--- config.mk ---
export PLATFORM = asap7
export DESIGN_NAME = fpu_mul_iter
export DESIGN_NICKNAME = d
export VERILOG_FILES = /design/src/rtl/fpu_mul_iter.sv
export SDC_FILE = /design/constraint.sdc
export NUM_CORES = 2
export LEC_CHECK = 0
export BUFFER_PORTS_ARGS = -buffer_cell BUFx2_ASAP7_75t_R
export CORE_MARGIN = 1
export CORE_UTILIZATION = 45
export CORNER = BC
export DETAILED_ROUTE_END_ITERATION = 12
export GPL_ROUTABILITY_DRIVEN = 0
export SLEW_MARGIN = 10
export SYNTH_ARGS = -nofsm -noshare
export SYNTH_HDL_FRONTEND = slang
export SYNTH_SLANG_ARGS = --single-unit
--- constraint.sdc ---
# times in ps, capacitances in fF
create_clock -name clk -period 847 [get_ports clk]
set_input_delay 211.75 -clock clk [delete_from_list [all_inputs] [get_ports clk]]
set_output_delay 211.75 -clock clk [all_outputs]
set_load 10 [all_outputs]
--- src/rtl/fpu_mul_iter.sv ---
// fpu_mul_iter: iterative floating-point multiplier, RADIX multiplier bits per cycle,
// DAZ/FTZ, five rounding modes, valid/ready handshake with one operation in flight.
module fpu_mul_iter #(
   parameter int EXP_W = 11,
   parameter int MAN_W = 52,
   parameter int RADIX = 4,
   localparam int W = 1 + EXP_W + MAN_W
) (
   input  logic         clk,
   input  logic         rst,
   input  logic         in_vld,
   output logic         in_rdy,
   input  logic [W-1:0] A,
   input  logic [W-1:0] B,
   input  logic [2:0]   rmode,
   output logic         out_vld,
   input  logic         out_rdy,
   output logic [W-1:0] res,
   output logic [4:0]   raise
);
   localparam int M = MAN_W + 1;
   localparam int ITER = (M + RADIX - 1) / RADIX;
   localparam int CW = $clog2(ITER + 1);
   localparam int EW = EXP_W + 2;
   localparam int BIAS = (1 << (EXP_W - 1)) - 1;
   localparam logic [EXP_W-1:0] EMAX = '1;
   localparam logic [EXP_W-1:0] EFIN = EMAX - 1'b1;
   localparam logic [W-1:0] QNAN = {1'b0, EMAX, 1'b1, {(MAN_W-1){1'b0}}};

   typedef enum logic [1:0] {IDLE, MUL, NORM, DONE} state_t;

   state_t              state_q;
   logic [2*M-1:0]      acc_q, ma_q;
   logic [ITER*RADIX-1:0] mb_q;
   logic [EW-1:0]       exp_q;
   logic [CW-1:0]       cnt_q;
   logic                sgn_q, daz_q, out_vld_q;
   logic [2:0]          rm_q;
   logic [W-1:0]        res_q;
   logic [4:0]          raise_q;

   logic                sa, sb, za, zb, ia, ib, na, nb, inv, special, daz;
   logic [EXP_W-1:0]    ea, eb;
   logic [MAN_W-1:0]    fa, fb;
   logic [W-1:0]        sp_res;

   assign {sa, ea, fa} = A;
   assign {sb, eb, fb} = B;
   assign za = ea == '0;
   assign zb = eb == '0;
   assign ia = ea == EMAX && fa == '0;
   assign ib = eb == EMAX && fb == '0;
   assign na = ea == EMAX && fa != '0;
   assign nb = eb == EMAX && fb != '0;
   assign daz = (za && fa != '0) || (zb && fb != '0);
   assign inv = (na && !fa[MAN_W-1]) || (nb && !fb[MAN_W-1]) || (ia && zb) || (ib && za);
   assign special = za || zb || ia || ib || na || nb;
   assign sp_res = (inv || na || nb) ? QNAN :
                   (ia || ib) ? {sa ^ sb, EMAX, {MAN_W{1'b0}}} : {sa ^ sb, {(W-1){1'b0}}};

   // Product lies in [1,4): pick the M-bit window, then guard and sticky below it.
   logic                hi, g, st, inc, ovf, unf, to_inf;
   logic [M-1:0]        man;
   logic [M:0]          man_r;
   logic [EW-1:0]       exp_f;
   logic [W-1:0]        n_res;

   assign hi = acc_q[2*M-1];
   assign man = hi ? acc_q[2*M-1 -: M] : acc_q[2*M-2 -: M];
   assign g = hi ? acc_q[M-1] : acc_q[M-2];
   assign st = hi ? |acc_q[M-2:0] : |acc_q[M-3:0];
   assign inc = rm_q == 3'd0 ? 1'b0 :
                rm_q == 3'd1 ? g :
                rm_q == 3'd3 ? ~sgn_q & (g | st) :
                rm_q == 3'd4 ? sgn_q & (g | st) : g & (st | man[0]);
   assign man_r = {1'b0, man} + (M+1)'(inc);
   assign exp_f = exp_q + EW'(hi) + EW'(man_r[M]);
   assign ovf = $signed(exp_f) >= $signed({2'b00, EMAX});
   assign unf = $signed(exp_f) <= $signed(EW'(0));
   assign to_inf = rm_q == 3'd0 ? 1'b0 : rm_q == 3'd3 ? ~sgn_q : rm_q == 3'd4 ? sgn_q : 1'b1;
   assign n_res = ovf ? (to_inf ? {sgn_q, EMAX, {MAN_W{1'b0}}} : {sgn_q, EFIN, {MAN_W{1'b1}}}) :
                  unf ? {sgn_q, {(W-1){1'b0}}} : {sgn_q, exp_f[EXP_W-1:0], man_r[M-2:0]};

   always_ff @(posedge clk) begin
      if (rst) begin
         state_q   <= IDLE;
         out_vld_q <= 1'b0;
         res_q     <= '0;
         raise_q   <= '0;
         cnt_q     <= '0;
      end else begin
         case (state_q)
            IDLE: if (in_vld) begin
               sgn_q <= sa ^ sb;
               rm_q  <= rmode;
               daz_q <= daz;
               acc_q <= '0;
               cnt_q <= '0;
               ma_q  <= (2*M)'({1'b1, fa});
               mb_q  <= (ITER*RADIX)'({1'b1, fb});
               exp_q <= EW'(ea) + EW'(eb) - EW'(BIAS);
               if (special) begin
                  res_q     <= sp_res;
                  raise_q   <= {daz, 3'b000, inv};
                  out_vld_q <= 1'b1;
                  state_q   <= DONE;
               end else state_q <= MUL;
            end
            MUL: begin
               acc_q <= acc_q + ma_q * (2*M)'(mb_q[RADIX-1:0]);
               ma_q  <= ma_q << RADIX;
               mb_q  <= mb_q >> RADIX;
               if (cnt_q == CW'(ITER - 1)) state_q <= NORM;
               else cnt_q <= cnt_q + 1'b1;
            end
            NORM: begin
               res_q     <= n_res;
               raise_q   <= {daz_q, g | st | ovf | unf, unf, ovf, 1'b0};
               out_vld_q <= 1'b1;
               state_q   <= DONE;
            end
            DONE: if (out_rdy) begin
               out_vld_q <= 1'b0;
               state_q   <= IDLE;
            end
            default: state_q <= IDLE;
         endcase
      end
   end

   assign in_rdy = state_q == IDLE;
   assign out_vld = out_vld_q;
   assign res = res_q;
   assign raise = raise_q;
endmodule

# Word level (Yosys, flattened, before mapping)
# Index checks and enable logic that the tools add are counted.
classes:
  n_addsub: 7
  multipliers: 1
  magnitude_cmp: 2
  eq_ne: 14
  n_mux: 39
  bitwise: 10
  reduce_logical: 43
ops:
  columns: ["operator", "count"]
  rows:
  - ["106-bit case mux with 2 select lines", 2]
  - ["106-bit 2-to-1 mux", 2]
  - ["64-bit 2-to-1 mux", 3]
  - ["63-bit 2-to-1 mux", 3]
  - ["64-bit case mux with 2 select lines", 1]
  - ["56-bit case mux with 2 select lines", 1]
  - ["106-bit adder", 1]
  - ["106-bit by 4-bit multiplier with 106-bit output", 1]
  - ["53-bit 2-to-1 mux", 2]
  - ["52-bit zero test", 2]
  - ["52-bit nonzero test", 2]
  - ["56-bit 2-to-1 mux", 1]
  - ["53-bit by 1-bit adder with 54-bit output", 1]
  - ["52-bit OR reduction", 1]
  - ["51-bit OR reduction", 1]
  - ["13-bit by 1-bit adder with 13-bit output", 2]
  - ["11-bit equality test (second input constant)", 2]
  - ["11-bit zero test", 2]
  - ["3-bit AND reduction", 5]
  - ["13-bit by 12-bit >= comparator with 1-bit output (second input constant)", 1]
  - ["13-bit by 1-bit less-or-equal comparator with 1-bit output (second input constant)", 1]
  - ["12-bit by 10-bit subtractor with 13-bit output (second input constant)", 1]
  - ["11-bit by 11-bit adder with 12-bit output", 1]
  - ["1-bit logical OR", 12]
  - ["other kinds (28)", 65]
totals:
  reg_bits: 362
  in_bits: 135
  output_inout_bits: 71

# Depth between registers and ports, before layout
logic_depth:
  word_depth: 14
  depth_mapped: 27

# Least setup slack after synthesis
# No wires, ideal clock.
synth_timing:
  kind: "register -> register"
  startpoint: "reg acc_q[105]"
  endpoint: "reg res_q[11] (netlist: res[11])"
  arrival_ps: 632.8
  t_required_ps: 832.0
  setup_slack_ps: 199.2
  stages_incl_launch_ff: 28
  n_path_buf: 3
  path_cell_list: "DFFHQNx1 AND2x2 AO21x1 AO21x1 AO31x2 AO22x1 AO221x1 BUFx3 NOR3x1 BUFx3 AND4x1 AND3x1 INVx1 OR4x1 FAx1 INVx1 OR5x1 OR3x1 OR2x2 OR3x1 MAJx2 AO21x1 NOR2x1 AND2x4 BUFx3 AO21x1 AO32x1 AND2x2"
synth_between:
  elab_chain_len: 13
  elab_cells_between_ends: 20
  cone_classes: "3 x add/sub; 2 x order compare; 10 x mux; 5 x bitwise"
synth_rtl:
  columns: ["item", "line", "rtl"]
  rows:
  - ["from (decl)", "33", "logic [2*M-1:0] acc_q, ma_q;"]
  - ["from (signal assigned)", "110", "acc_q <= acc_q + ma_q * (2*M)'(mb_q[RADIX-1:0]);"]
  - ["1-bit 2-to-1 mux (tied with other cells)", "71", "assign st = hi ? |acc_q[M-2:0] : |acc_q[M-3:0];"]
  - ["1-bit OR (on tied branches)", "75, 74", null]
  - ["1-bit bitwise AND", "75", "rm_q == 3'd4 ? sgn_q & (g | st) : g & (st | man[0]);"]
  - ["1-bit 2-to-1 mux", "75", null]
  - ["1-bit 2-to-1 mux", "74", "rm_q == 3'd3 ? ~sgn_q & (g | st) :"]
  - ["1-bit 2-to-1 mux", "73", "rm_q == 3'd1 ? g :"]
  - ["1-bit 2-to-1 mux", "72", "assign inc = rm_q == 3'd0 ? 1'b0 :"]
  - ["53-bit by 1-bit adder with 54-bit output", "76", "assign man_r = {1'b0, man} + (M+1)'(inc);"]
  - ["13-bit by 1-bit adder with 13-bit output", "77", "assign exp_f = exp_q + EW'(hi) + EW'(man_r[M]);"]
  - ["13-bit by 1-bit less-or-equal comparator with 1-bit output", "79", "assign unf = $signed(exp_f) <= $signed(EW'(0));"]
  - ["63-bit 2-to-1 mux", "82", "unf ? {sgn_q, {(W-1){1'b0}}} : {sgn_q, exp_f[EXP_W-1:0], man_r[M-2:0]};"]
  - ["63-bit 2-to-1 mux (*)", "81", "assign n_res = ovf ? (to_inf ? {sgn_q, EMAX, {MAN_W{1'b0}}} : {sgn_q, EFIN, {MAN_W{1'b1}}}) :"]
  - ["64-bit case mux with 2 select lines (*)", "92", "case (state_q)"]
  - ["to (signal assigned)", "103", "res_q <= sp_res;"]
  - ["to (signal assigned)", "117", "res_q <= n_res;"]
  - ["to (decl)", "39", "logic [W-1:0] res_q;"]
# Every way passes the cells marked *; elsewhere a longest branch is shown, timed or not.
# A chain may end at the register's enable or synchronous reset.

# Worst setup path in the final report
layout_timing:
  startpoint: "reg acc_q[105]"
  endpoint: "reg res_q[8] (netlist: res[8])"
# The elaborated chain is that of the path after synthesis.

==> flow_summary.json <==
{
  "mostFrequentLayoutCells": "INVx1 (687), NOR2x1 (482), DFFHQNx1 (354)",
  "synthDistinctLibCells": 43,
  "grt_usage_pct": 11.2,
  "crit_fanout": 46,
  "finalNetCount": 4783,
  "slew_viol_final": 0,
  "syn-num-nets": 4823,
  "die_area_um2": 1290,
  "cp-end-kind": "flop",
  "setup_tns_ps": 0,
  "drcViolationCount": 0,
  "worstPathArrival_ps": 845,
  "cts_setup_buffers": 0,
  "diodes": 0,
  "post_cts_resized": 0,
  "dr_wl_m4_um": 897,
  "wirelength_um": 12100,
  "avgSynthCellArea_um2": 0.118,
  "clock_sinks": 359,
  "start_util_pct": 45.3,
  "grt_setup_unrepaired": "no",
  "synthToLayoutAreaGrowth_pct": 3.15,
  "grt_pass1_vias": 33178,
  "dp_hpwl_um": 9680,
  "mostFrequentLayoutCell": "INVx1",
  "num_rows": 125,
  "fmax_ghz": 1.29,
  "ys_seq_area_share_pct": 20.3,
  "first_pass_iters": 4,
  "setup.worst_path.start_class": "flop",
  "grt_overflow": 0,
  "outcome": "finished clean",
  "worst_pin_slew_ps": 287,
  "cts_root_buf": "BUFx8",
  "ff2ff_setup_slack_ps": 74,
  "die_w_um": 35.9,
  "drv_cap": 0,
  "m2_length_um": 4860,
  "crit_path_end": "res[8]",
  "via_per_inst": 7.82,
  "drtAntennaViolNets": 0,
  "drtIter0Drc": 926,
  "post-route-period-util_pct": 91.3,
  "synth-seq-cells": 359,
  "setup_viol": 0,
  "synth_area_um2": 516,
  "coreArea_um2": 1140,
  "clk_path_buf_depth": 3,
  "grt_max_degree": 110,
  "wl_m3_um": 5950,
  "cts_tree": "done",
  "clk_latency_ps": 77,
  "die_h_um": 35.9,
  "worstPathRequired_ps": 919,
  "grt_pass1_wl_um": 18500,
  "crit_start": "acc_q[105]",
  "drive_gt1_share_pct": 31.2,
  "cp.depth": 24,
  "ys_warn_count": 1,
  "synthCells": 4377,
  "async_reset_ff_share_pct": 0,
  "r2r_end": "res[8]",
  "cp_slowest_cell": "DFFHQNx2",
  "h-tree-depth": 1,
  "worst-setup-path-type": "reg -> reg",
  "timing.critical_path.slowest_cell_delay_ps": 76,
  "path_cells": "INVx1, BUFx3, AO21x1, NOR2x1, AND2x2, AND5x1, AND4x1, AND4x1, AND3x1, INVx1, OR4x1, FAx1, INVx1, OR5x1, OR3x1, OR2x2, OR3x1, OR3x1, AO221x1, AND2x2, NAND2x1, OA21x2, OAI22x1, AND2x2",
  "io_buffers": 205,
  "path_clk_slew_ps": 14,
  "cp.buffers_inverters": 4,
  "cts_hold_buf": 0,
  "path_delay_family": "simple AND/OR/NAND/NOR gates",
  "slew_headroom_pct": 10.4,
  "hold_path_class": "reg -> reg",
  "r2r-start": "acc_q[105]",
  "wl_per_cell_um": 2.59,
  "clock_skew_ps": 9.44,
  "synth_top_flop_cell": "DFFHQNx1",
  "dr_total_vias": 36500,
  "cts_buffers": 22,
  "period_needed_ps": 773,
  "hold_violations": 0,
  "r2r_cells": 24,
  "pin_count": 206
}
==> layer usage <==
metal	up-vias	global-route usage, %	share of wire, %
M7	-	0	0
M1	13554	-	-
M3	1842	22.9	49
M5	0	1.84	3.1
M2	20857	27.6	40
M6	0	0	0
M4	247	1.83	7.4
==> cells in the mapped netlist (4+ instances only) <==
master    count  share of area (%)
AND2x2      193                3.3
AND3x1       66                1.1
AND4x1       42               0.83
AND5x1       11               0.25
AO21x1      139                2.4
AO221x1      41                1.2
AO22x1       10               0.25
AO31x2        5               0.23
AO32x1      113                2.6
AOI211x1     20               0.68
AOI21x1     150                3.4
AOI221x1      4               0.16
BUFx2       291                4.1
BUFx3         9               0.15
DFFHQNx1    359                 20
FAx1        311                 12
INVx1       688                5.8
MAJx2       117                3.0
NAND2x1     278                4.7
NAND3x1      10               0.31
NOR2x1      482                8.2
NOR3x1        5               0.16
OA211x2     145                3.3
OA21x2      175                3.5
OA22x2        7               0.20
OA31x2       12               0.51
OAI21x1      58                1.3
OAI22x1      72                2.0
OR2x2       135                2.3
OR3x1        57               0.97
OR4x1        58                1.1
OR5x1        19               0.43
XNOR2x1       8               0.27
XNOR2x2     149                4.6
XOR2x2      125                3.9
==> sequential cells by signal (all words and copies together), names as in the netlist <==
signal and count:
res 64, ma_q 106, sgn_q 1, rm_q 3, exp_q 13, state_q 2, acc_q 106, cnt_q 4
mb_q 53, daz_q 1, raise 5, out_vld 1
==> cell families after synthesis <==
kind of cell,count (synthesis),synth area share [%]
compound gates,960,21.9
xor+xnor,282,8.78
fa+ha+maj,428,15.3
buf+inv,988,10.1
flops,359,20.3
simple gates,1360,23.7
==> area by class of cell <==
type	count	area (um^2)
flip-flops and latches	359	105
inverters	688	30.1
clock inverters	9	1.75
fillers	6013	608
clock buffers	30	8.59
multi-input cells	3030	360
repair buffers	236	18.5
well taps	313	9.13
==> metrics by stage <==
stage	area (um^2)	hold WS [ps]	util [%]	worst slack, ps	instances
after floorplan	516	33.5	-	199	4377
after global placement	522	34.2	45.7	90.1	4624
after detailed placement	522	34.6	45.7	87.8	4624
after CTS	532	34.7	46.6	90.5	4663
after global routing	533	35.1	46.7	62.0	4665
final	533	34.6	46.7	74.1	4665
==> worst min-delay path by stage <==
stage	startpoint	slack [ps]	endpoint	cells after the start
3_5_place_dp	mb_q[52]	35	mb_q[52]	1
3_3_place_gp	mb_q[52]	34	mb_q[52]	1
6_report	mb_q[52]	35	mb_q[52]	1
4_1_cts	mb_q[52]	35	mb_q[52]	1
2_1_floorplan	mb_q[52]	34	mb_q[52]	1
5_1_grt	mb_q[52]	35	mb_q[52]	1
Power is left out: the tool's default activity adds up to more than one toggle a clock period on the data nets, which glitch-free logic cannot reach.
